`config.mk`:
```
export PLATFORM = asap7
export DESIGN_NAME = rom_read_arbiter_flat
export DESIGN_NICKNAME = d
export VERILOG_FILES = /design/src/rtl/rom_read_arbiter_if.sv /design/src/rtl/rom_read_arbiter.sv /design/src/flat_wrapper.sv
export SDC_FILE = /design/constraint.sdc
export NUM_CORES = 1
export LEC_CHECK = 0
export BUFFER_PORTS_ARGS = -buffer_cell BUFx2_ASAP7_75t_R
export CAP_MARGIN = 25
export CELL_PAD_IN_SITES_DETAIL_PLACEMENT = 1
export CELL_PAD_IN_SITES_GLOBAL_PLACEMENT = 2
export CORE_UTILIZATION = 24
export CORNER = TC
export CTS_CLUSTER_DIAMETER = 40
export DETAILED_ROUTE_END_ITERATION = 8
export GPL_ROUTABILITY_DRIVEN = 0
export PLACE_DENSITY = 0.78
export SETUP_SLACK_MARGIN = 40.0
export SYNTH_ARGS = -nofsm -noshare
export SYNTH_HDL_FRONTEND = slang
export SYNTH_SLANG_ARGS = --single-unit
```
`constraint.sdc`:
```
# times in ps, capacitances in fF
create_clock -name clk -period 330 [get_ports clk]
set_clock_uncertainty 15 [all_clocks]
set_input_delay 16.5 -clock clk [delete_from_list [all_inputs] [get_ports clk]]
set_output_delay 16.5 -clock clk [all_outputs]
set_load 5 [all_outputs]
```
`src/rtl/rom_read_arbiter_if.sv`:
```
// Requester-side bus of rom_read_arbiter.
//   req_valid  : per-requester read pending
//   req_addr   : packed per-requester addresses, slice i = [i*ROM_ADDR_BITS +: ROM_ADDR_BITS]
//   req_ready  : one-hot (or zero) accept strobe
//   rsp_valid  : one-hot (or zero) response strobe
//   rsp_data   : returned ROM word, shared by all requesters
// master = requester side, slave = arbiter side.
interface rom_read_arbiter_if #(
  parameter int unsigned NUM_REQ       = 4,
  parameter int unsigned ROM_ADDR_BITS = 14,
  parameter int unsigned ROM_WIDTH     = 1
);
  logic [NUM_REQ-1:0]               req_valid;
  logic [NUM_REQ*ROM_ADDR_BITS-1:0] req_addr;
  logic [NUM_REQ-1:0]               req_ready;
  logic [NUM_REQ-1:0]               rsp_valid;
  logic [ROM_WIDTH-1:0]             rsp_data;

  modport master (
    output req_valid, req_addr,
    input  req_ready, rsp_valid, rsp_data
  );

  modport slave (
    input  req_valid, req_addr,
    output req_ready, rsp_valid, rsp_data
  );
endinterface

```
`src/rtl/rom_read_arbiter.sv`:
```
// Round-robin arbiter sharing one synchronous single-port ROM (1-cycle registered read)
// between NUM_REQ requesters. At most one read accepted per cycle; the word returns two
// cycles after acceptance with a one-hot rsp_valid pulse naming its requester.
// Ports:
//   clk, rst_n   : clock, asynchronous active-low reset
//   bus (slave)  : requester handshake and response bus
//   rom_address  : ROM address (0 when idle)
//   rom_enable   : ROM read enable, high exactly when a request is accepted
//   rom_data     : ROM output register
module rom_read_arbiter #(
  parameter int unsigned NUM_REQ       = 4,
  parameter int unsigned ROM_ADDR_BITS = 14,
  parameter int unsigned ROM_WIDTH     = 1
) (
  input  logic                     clk,
  input  logic                     rst_n,
  rom_read_arbiter_if.slave        bus,
  output logic [ROM_ADDR_BITS-1:0] rom_address,
  output logic                     rom_enable,
  input  logic [ROM_WIDTH-1:0]     rom_data
);

  localparam int unsigned PtrW = (NUM_REQ > 1) ? $clog2(NUM_REQ) : 1;

  logic [PtrW-1:0]      rr_ptr_q, rr_ptr_d;
  logic [PtrW-1:0]      win, cand;
  logic [31:0]          idx;
  logic                 found;
  logic [NUM_REQ-1:0]   grant;

  logic                 s1_valid_q;
  logic [PtrW-1:0]      s1_id_q;
  logic [NUM_REQ-1:0]   rsp_valid_q, rsp_valid_d;
  logic [ROM_WIDTH-1:0] rsp_data_q;

  // Search valid bits from rr_ptr upward with wrap; first hit wins.
  always_comb begin
    found = 1'b0;
    win   = '0;
    idx   = '0;
    cand  = '0;
    for (int unsigned k = 0; k < NUM_REQ; k++) begin
      idx  = (32'(rr_ptr_q) + k) % NUM_REQ;
      cand = PtrW'(idx);
      if (!found && bus.req_valid[cand]) begin
        found = 1'b1;
        win   = cand;
      end
    end
    // No accepts while reset is held, even if requesters are valid.
    if (!rst_n) begin
      found = 1'b0;
    end
  end

  always_comb begin
    grant       = found ? (NUM_REQ'(1) << win) : '0;
    rom_address = found ? bus.req_addr[win*ROM_ADDR_BITS +: ROM_ADDR_BITS] : '0;
    rr_ptr_d    = rr_ptr_q;
    if (found) begin
      rr_ptr_d = (32'(win) == NUM_REQ - 1) ? '0 : win + 1'b1;
    end
    rsp_valid_d = s1_valid_q ? (NUM_REQ'(1) << s1_id_q) : '0;
  end

  always_ff @(posedge clk or negedge rst_n) begin
    if (!rst_n) begin
      rr_ptr_q    <= '0;
      s1_valid_q  <= 1'b0;
      s1_id_q     <= '0;
      rsp_valid_q <= '0;
      rsp_data_q  <= '0;
    end else begin
      rr_ptr_q    <= rr_ptr_d;
      s1_valid_q  <= found;
      s1_id_q     <= win;
      rsp_valid_q <= rsp_valid_d;
      // rom_data is only meaningful in the cycle after an accept.
      if (s1_valid_q) begin
        rsp_data_q <= rom_data;
      end
    end
  end

  assign bus.req_ready = grant;
  assign bus.rsp_valid = rsp_valid_q;
  assign bus.rsp_data  = rsp_data_q;
  assign rom_enable    = found;

endmodule

```
`src/flat_wrapper.sv`:
```
// flat-port wrapper written by rule: the top's interface ports become plain ports
module rom_read_arbiter_flat 
#(
  parameter int unsigned NUM_REQ       = 4,
  parameter int unsigned ROM_ADDR_BITS = 14,
  parameter int unsigned ROM_WIDTH     = 1
)
  (clk, rst_n, rom_address, rom_enable, rom_data, bus_req_valid, bus_req_addr, bus_req_ready, bus_rsp_valid, bus_rsp_data);
  rom_read_arbiter_if #(.NUM_REQ(NUM_REQ), .ROM_ADDR_BITS(ROM_ADDR_BITS), .ROM_WIDTH(ROM_WIDTH)) bus_i ();
  input  logic clk;
  input  logic rst_n;
  output logic [ROM_ADDR_BITS-1:0] rom_address;
  output logic rom_enable;
  input  logic [ROM_WIDTH-1:0] rom_data;
  input wire logic [$bits(bus_i.req_valid)-1:0] bus_req_valid;
  input wire logic [$bits(bus_i.req_addr)-1:0] bus_req_addr;
  output wire logic [$bits(bus_i.req_ready)-1:0] bus_req_ready;
  output wire logic [$bits(bus_i.rsp_valid)-1:0] bus_rsp_valid;
  output wire logic [$bits(bus_i.rsp_data)-1:0] bus_rsp_data;
  assign bus_i.req_valid = bus_req_valid;
  assign bus_i.req_addr = bus_req_addr;
  assign bus_req_ready = bus_i.req_ready;
  assign bus_rsp_valid = bus_i.rsp_valid;
  assign bus_rsp_data = bus_i.rsp_data;
  rom_read_arbiter #(.NUM_REQ(NUM_REQ), .ROM_ADDR_BITS(ROM_ADDR_BITS), .ROM_WIDTH(ROM_WIDTH)) u_core (.clk(clk), .rst_n(rst_n), .bus(bus_i), .rom_address(rom_address), .rom_enable(rom_enable), .rom_data(rom_data));
endmodule
```
* Word-level counts from Yosys, hierarchy flattened
Index checks and enable logic that the tools add are counted.
** Storage, ports and cells
- Output and inout bits :: 24
- Word-level logic and storage cells :: 45
- Bits in registers :: 10
- Input port bits :: 63
** Cells by class
- Equality and inequality tests :: 1
- Shifts and indexed selects :: 3
- Add/subtract/negate cells :: 4
- Mux-type cells :: 21
- Magnitude comparators :: 4
- Multiply operators :: 1
- Reduce and logical (&&, ||, !) cells :: 6
** Operator list (count)
- variable part select 56 x 7 -> 14 bit :: 1
- two-way mux 14 bit :: 1
- less-than comparator 2 x 3 -> 1 bit, second input constant :: 4
- two-way mux 2 bit :: 5
- two-way mux 1 bit :: 9
- binary-select mux 1 bit (select 2 bit) :: 4
- two-way mux 4 bit :: 2
- left shift 1 x 2 -> 4 bit, first input constant :: 2
- multiplier 2 x 3 -> 5 bit, second input constant :: 1
- adder 2 x 1 -> 2 bit, second input constant :: 2
- adder 2 bit, second input constant :: 2
- logical AND 1 bit :: 3
- zero test 1 bit :: 3
- == test 2 bit, second input constant :: 1

* Logic depth before layout (Yosys ltp)
Gate-level depths: netlist (run 1).
- Depth in word-level cells :: 15
- Gate-level depth with buffers :: 6
- Gate-level depth less buffers :: 5

* Worst setup path before layout (run 1)
Ideal clock, no wire load.
- Path kind :: reg-to-output
- Start :: register u_core.rr_ptr_q[1]
- End :: output rom_address[0]
- Stages on the path, launching flop included :: 7
- Path buffers :: 1
- Arrival :: 261.3 ps
- Required time :: 298.5 ps
- Setup slack :: 37.2 ps
- Path through :: DFFASRHQNx1 > INVx1 > AO21x1 > AO221x2 > BUFx3 > AO22x1 > AO221x1
** On the way
- Word-level cells in the longest chain between the ends :: 15
- Elaborated cells on any way between the ends :: 29
- Classes of those cells :: add/sub (3); mul (1); shift (1); mux (18); reduce/logical (6)
** RTL lines
- start: declaration :: RTL line rom_read_arbiter.sv:25 : logic [PtrW-1:0] rr_ptr_q, rr_ptr_d;
- start signal: assignment :: RTL line rom_read_arbiter.sv:74 : rr_ptr_q <= rr_ptr_d;
- parallel branches: the longest is 14 deep, another holds multiplier 2 x 3 -> 5 bit
- two-way mux 14 bit * :: RTL line rom_read_arbiter.sv:58 : rom_address = found ? bus.req_addr[win*ROM_ADDR_BITS +: ROM_ADDR_BITS] : '0;
- end: declaration :: RTL line flat_wrapper.sv:12 : output logic [ROM_ADDR_BITS-1:0] rom_address;
Mark *: on every way between the ends. The select of a mux whose other input is x is not followed.

* Final worst setup path (run 1)
- Start :: register u_core.rr_ptr_q[1]
- End :: output rom_address[8]
The elaborated chain is that of the path after synthesis.

==> results of run 1 <==
-- worst max-delay path, cell delays in order (launching register included) --
cell and delay, ps:
DFFASRHQNx1 73, AND2x2 29, AO21x1 25, AO221x2 45, BUFx3 32, AND4x1 21
AO221x2 35, BUFx2 28
-- stage by stage --
stage | std cells | total power, mW | hold slack [ps] | setup TNS [ps] | area (sq um)
2_1_floorplan | 147 | 0.173 | -19.7 | 0 | 16.8
3_3_place_gp | 288 | 0.220 | 4.55 | 0 | 24.7
3_5_place_dp | 288 | 0.220 | 4.91 | 0 | 24.7
4_1_cts | 298 | 0.255 | 6.30 | -434 | 25.6
5_1_grt | 300 | 0.280 | 7.53 | -543 | 26.3
6_report | 300 | 0.269 | 6.44 | -387 | 26.3
-- state kept, by name (all words and copies together) (netlist names) --
name / count
u_core.s1_id_q: 2
u_core.s1_valid_q: 1
u_core.bus.rsp_data: 1
u_core.bus.rsp_valid: 4
u_core.rr_ptr_q: 2
-- synthesized netlist by cell type --
cell         count  area share, %
BUFx4f           1           0.72
OAI22x1          1           0.90
AO22x1          14             11
AO21x1           4            2.2
NAND2x1          1           0.54
AOI22x1          1           0.90
BUFx6f           1           0.90
OR3x1            2            1.1
AOI21x1          1           0.72
AND4x1          14            8.8
OA211x2          1           0.72
NOR2x1           1           0.54
AO221x1         14             13
AND2x2          19             10
AND3x1          20             11
AOI221x1         1            1.3
DFFASRHQNx1     10             23
INVx1           14            3.8
BUFx2            9            4.0
BUFx3            2            1.1
TIEHIx1          1           0.27
OA21x2           1           0.63
AO221x2          1           0.99
INVx2            3            1.1
OR4x1            1           0.63
-- routing by layer --
layer	up-vias	wire, um	share of wire (%)	global-route usage (%)
M7	-	0	0	0
M6	0	0	0	0
M5	0	32	5.9	1.83
M4	36	97	18	6.33
M3	126	226	42	11.2
M2	922	187	34	11.7
M1	716	-	-	-
-- worst paths after layout --
kind / from / to / cells after the start / slack (ps)
max in group asynchronous: rst_n / u_core.s1_valid_q / 4 / 276
min in group clk: rom_data / u_core.bus.rsp_data / 4 / 14
setup reg to reg: u_core.rr_ptr_q[1] / u_core.rr_ptr_q[1] / 6 / 51
hold reg to reg: u_core.s1_id_q[1] / u_core.bus.rsp_valid[1] / 1 / 51
hold / removal: rst_n / u_core.rr_ptr_q[0] / 4 / 6
setup / recovery: u_core.rr_ptr_q[1] / rom_address[8] / 7 / -31
-- kinds of logic after synthesis --
kind of cell | Yosys count
simple gates | 58
compound gates | 39
other cells | 1
buf+inv | 30
flops | 10
-- timing repair --
| action | 4_1_cts | 5_1_grt |
|---|---|---|
| gates resized for setup | 1 | 28 |
| cloned | 0 | 1 |
| endpoints found under the setup margin | 18 | 18 |
| hold endpoints to repair | 11 | 0 |
| pin swaps | 0 | 1 |
| hold buffers | 5 | 0 |
| setup buffers | 1 | 1 |
-- final cells by class --
cell class / count / area share [%]
Multi-Input combinational cell: 97 / 40.8
Timing Repair Buffer: 102 / 31.8
Sequential cell: 10 / 14.4
Tap cell: 60 / 6.64
Inverter: 17 / 3.21
Tie cell: 10 / 1.66
Clock buffer: 4 / 1.49
-- power by group --
part / total (mW) / internal [mW] / switching (mW)
sequential: 0.0445 / 0.0387 / 0.00586
combinational: 0.194 / 0.0914 / 0.102
clock: 0.0310 / 0.0193 / 0.0117
total: 0.269 / 0.149 / 0.120
==> results.ini, run 1 <==
[logic_synthesis]
syn_avg_cell_area_sq_um = 0.118
synthCells = 138
ys_seq_elements = 10
synthXorXnorAreaFrac_pct = 0
yosys.area_share.adder_pct = 0
synth-simple-area-share_pct = 32.6
synth.distinct_cells = 25
synth_compound_area_share_pct = 32.2
synth_comb_area_leader = simple AND/OR/NAND/NOR gates
seq_area_frac_synth_pct = 23.4
synth_area_sq_um = 16.2
yosys_warnings = 1

[die]
io_pins = 87
rows = 30
die_h_um = 10.2
start_util_pct = 24.6
die_area_sq_um = 104
core_sq_um = 66.0
die_w_um = 10.2

[global_route]
grt_max_degree = 23
track_usage_pct = 6.27
grt_overflow = 0
grt_pass1_wl_um = 829
grt_pass1_vias = 1829

[timing]
fin_ws_ps = -31.4
rsz0062_at_grt = true
fmax_mhz = 2770
finalCriticalPeriod_ps = 361
fin_crit_sh_pct = 110
slew_viol_final = 0
final-hold-violation-count = 0
setup_violations = 17
worst_slew_pin_slew_ps = 65.1
slew_headroom_pct = 79.6

[worst_hold_path]
min_path_type = primary input to async pin

[setup_path]
crit_path_start_kind = register
critPathKind = register to output pin
cp_max_fo = 10
crit_required_ps = 299
arrival_ps = 330
endpoint_kind = output pin

[cts]
clk_pin_slew_worst_paths_ps = 19
clock_path_buffers = 2
cts_tree = done
clock_latency_ps = 39
cts_root_buf = BUFx2
htreeDepth = 1
numCtsBuffers = 3
clock-sinks = 10

[cells_and_area]
nets = 304
layout_common_cells = 85 x BUFx2, 20 x AND3x1, 19 x AND2x2
multi_input_area_sq_um = 10.8
regArea_sq_um = 3.79
num_antenna_cells = 0
area_growth_pct = 62.3
final_common_cell = BUFx2
final_layout_size_suffix_gt1_share_pct = 60.8
post-route-util_pct = 39.9
fillers = 474

[route]
drtPass1Iterations = 3
wl_um = 544
route.detailed.drc = 0
drtAntennaViolNets = 0
first_iter_violations = 20
vias_per_cell = 6.00
wl_per_cell_um = 1.81
via_count = 1800

[placed_design]
dp_hpwl_um = 423
pre_cts_ws_ps = 7.18
portBuffers = 86

[flow_run]
drv_cap = 0

[pwr]
power_density_nw_per_um2 = 10200
ir_drop_uv = 1720
p_leak_nw = 20.5

[outcome]
failed_checks = setup timing
status = finished, violations left

Note: power is estimated with default switching activity, not from simulation.
==> run 2: changes to the inputs <==
Settings changed: HOLD_SLACK_MARGIN set to 12.0.
==> run 2 against run 1 <==
Non-clock buffer count grew 1; flip-flop and latch count unchanged; the run still ends with setup timing unresolved; power about the same; sequential power barely moved; wire length rose by 0.37%; worst hold slack better by 7.7 ps; register-to-register slack about the same; utilization increased by 0.11 points; setup slack lost 0.099 ps; highest routed layer unchanged; final area rose by 0.28%; combinational power hardly changed; via count decreased by 0.83%.
==> results.ini, run 2 (synthesized netlist as in run 1, its figures left out) <==
[outcome]
status = finished, violations left
failed_checks = setup timing

[cts]
clock-sinks = 10
clock_latency_ps = 39
cts_root_buf = BUFx2
cts_tree = done
htreeDepth = 1
numCtsBuffers = 3
clock_path_buffers = 2
clk_pin_slew_worst_paths_ps = 19

[timing]
worst_slew_pin_slew_ps = 65.2
rsz0062_at_grt = true
fin_crit_sh_pct = 110
slew_headroom_pct = 79.6
setup_violations = 17
final-hold-violation-count = 0
slew_viol_final = 0
fmax_mhz = 2770
fin_ws_ps = -31.5
finalCriticalPeriod_ps = 362

[setup_path]
reg2reg_depth = 6
r2r_start = u_core.rr_ptr_q[1]
crit_path_start_kind = register
reg2reg_to = u_core.rr_ptr_q[1]
crit_required_ps = 299
arrival_ps = 330
r2r_setup_slack_ps = 50
endpoint_kind = output pin
cp_max_fo = 10
critPathKind = register to output pin

[global_route]
grt_pass1_wl_um = 833
grt_pass1_vias = 1832
track_usage_pct = 6.29
grt_max_degree = 23
grt_overflow = 0

[die]
rows = 30
core_sq_um = 66.0
die_h_um = 10.2
die_area_sq_um = 104
io_pins = 87
start_util_pct = 24.6
die_w_um = 10.2

[route]
vias_per_cell = 5.93
first_iter_violations = 26
drtAntennaViolNets = 0
route.detailed.drc = 0
wl_um = 546
drtPass1Iterations = 3
via_count = 1785
wl_per_cell_um = 1.81

[cells_and_area]
post-route-util_pct = 40.0
layout_common_cells = 86 x BUFx2, 20 x AND3x1, 19 x AND2x2
num_antenna_cells = 0
area_growth_pct = 62.8
nets = 305
largest_register_ffs = 4
final_layout_size_suffix_gt1_share_pct = 61.0
final_common_cell = BUFx2

[pwr]
p_leak_nw = 20.5
power_density_nw_per_um2 = 10200
ir_drop_uv = 1720
p_total_mw = 0.269

[worst_hold_path]
worstHoldStart = rom_data
min_path_type = primary input to register
min_to = u_core.bus.rsp_data
hold_depth = 4

[flow_run]
drv_cap = 0

[placed_design]
dp_hpwl_um = 423
portBuffers = 86

## run 2: changes by cell type in the layout (fill, tap and decap cells not counted)
cell / change
BUFx2: +1
## run 2: power breakdown
| part | switching (mW) | total, mW | internal, mW |
|---|---|---|---|
| logic | 0.102 | 0.194 | 0.0915 |
| clock network | 0.0117 | 0.0310 | 0.0193 |
| registers | 0.00585 | 0.0445 | 0.0387 |
| total | 0.120 | 0.269 | 0.150 |
## run 2: how the worst max path moves through the flow
stage,from,endpoint,slack [ps],cells past startpoint
final,u_core.rr_ptr_q[1],rom_address[8],-32,7
after global routing,u_core.rr_ptr_q[1],rom_address[8],-39,7
after CTS,u_core.rr_ptr_q[1],rom_address[9],-32,7
after detailed placement,u_core.rr_ptr_q[1],rom_address[4],7,7
after global placement,u_core.rr_ptr_q[1],rom_address[9],6,7
after floorplan,u_core.rr_ptr_q[1],rom_address[12],38,6
## run 2: area by class of cell
| class | count | area (sq um) |
|---|---|---|
| tie | 10 | 0.437 |
| fill | 476 | 39.6 |
| clock buffer | 4 | 0.394 |
| inverter | 17 | 0.846 |
| sequential | 10 | 3.79 |
| tap | 60 | 1.75 |
| timing repair buffer | 103 | 8.44 |
| multi-input combinational | 97 | 10.8 |
## run 2: stage by stage
stage | hold slack [ps] | cells | TNS (ps) | setup WS (ps) | instance area, sq um
after floorplan | -19.7 | 147 | 0 | 38.0 | 16.8
after global placement | 4.55 | 288 | 0 | 5.74 | 24.7
after detailed placement | 4.91 | 288 | 0 | 7.18 | 24.7
after CTS | 13.7 | 299 | -434 | -32.1 | 25.7
after global routing | 12.6 | 301 | -544 | -39.3 | 26.4
final | 14.1 | 301 | -390 | -31.5 | 26.4
## run 2: repair_timing
item / CTS / global route
pin swaps: 0 / 1
cloned: 0 / 1
setup endpoints to repair: 18 / 18
resized for setup: 1 / 28
setup buffers: 1 / 1
hold buffers: 6 / 0
hold endpoints to repair: 11 / 0
## run 2: critical path: stages (launching register included)
cell and delay, ps:
DFFASRHQNx1 73, AND2x2 29, AO21x1 25, AO221x2 45, BUFx3 32, AND4x1 22
AO221x2 35, BUFx2 28
## run 2: per-layer routing
layer / vias up / wire length [um] / GRT usage (%) / share of wire (%)
M3: 123 / 228 / 11.3 / 42
M1: 718 / - / - / -
M6: 0 / 0 / 0 / 0
M4: 36 / 98 / 6.33 / 18
M5: 0 / 31 / 1.75 / 5.7
M2: 908 / 188 / 11.8 / 34
M7: - / 0 / 0 / 0
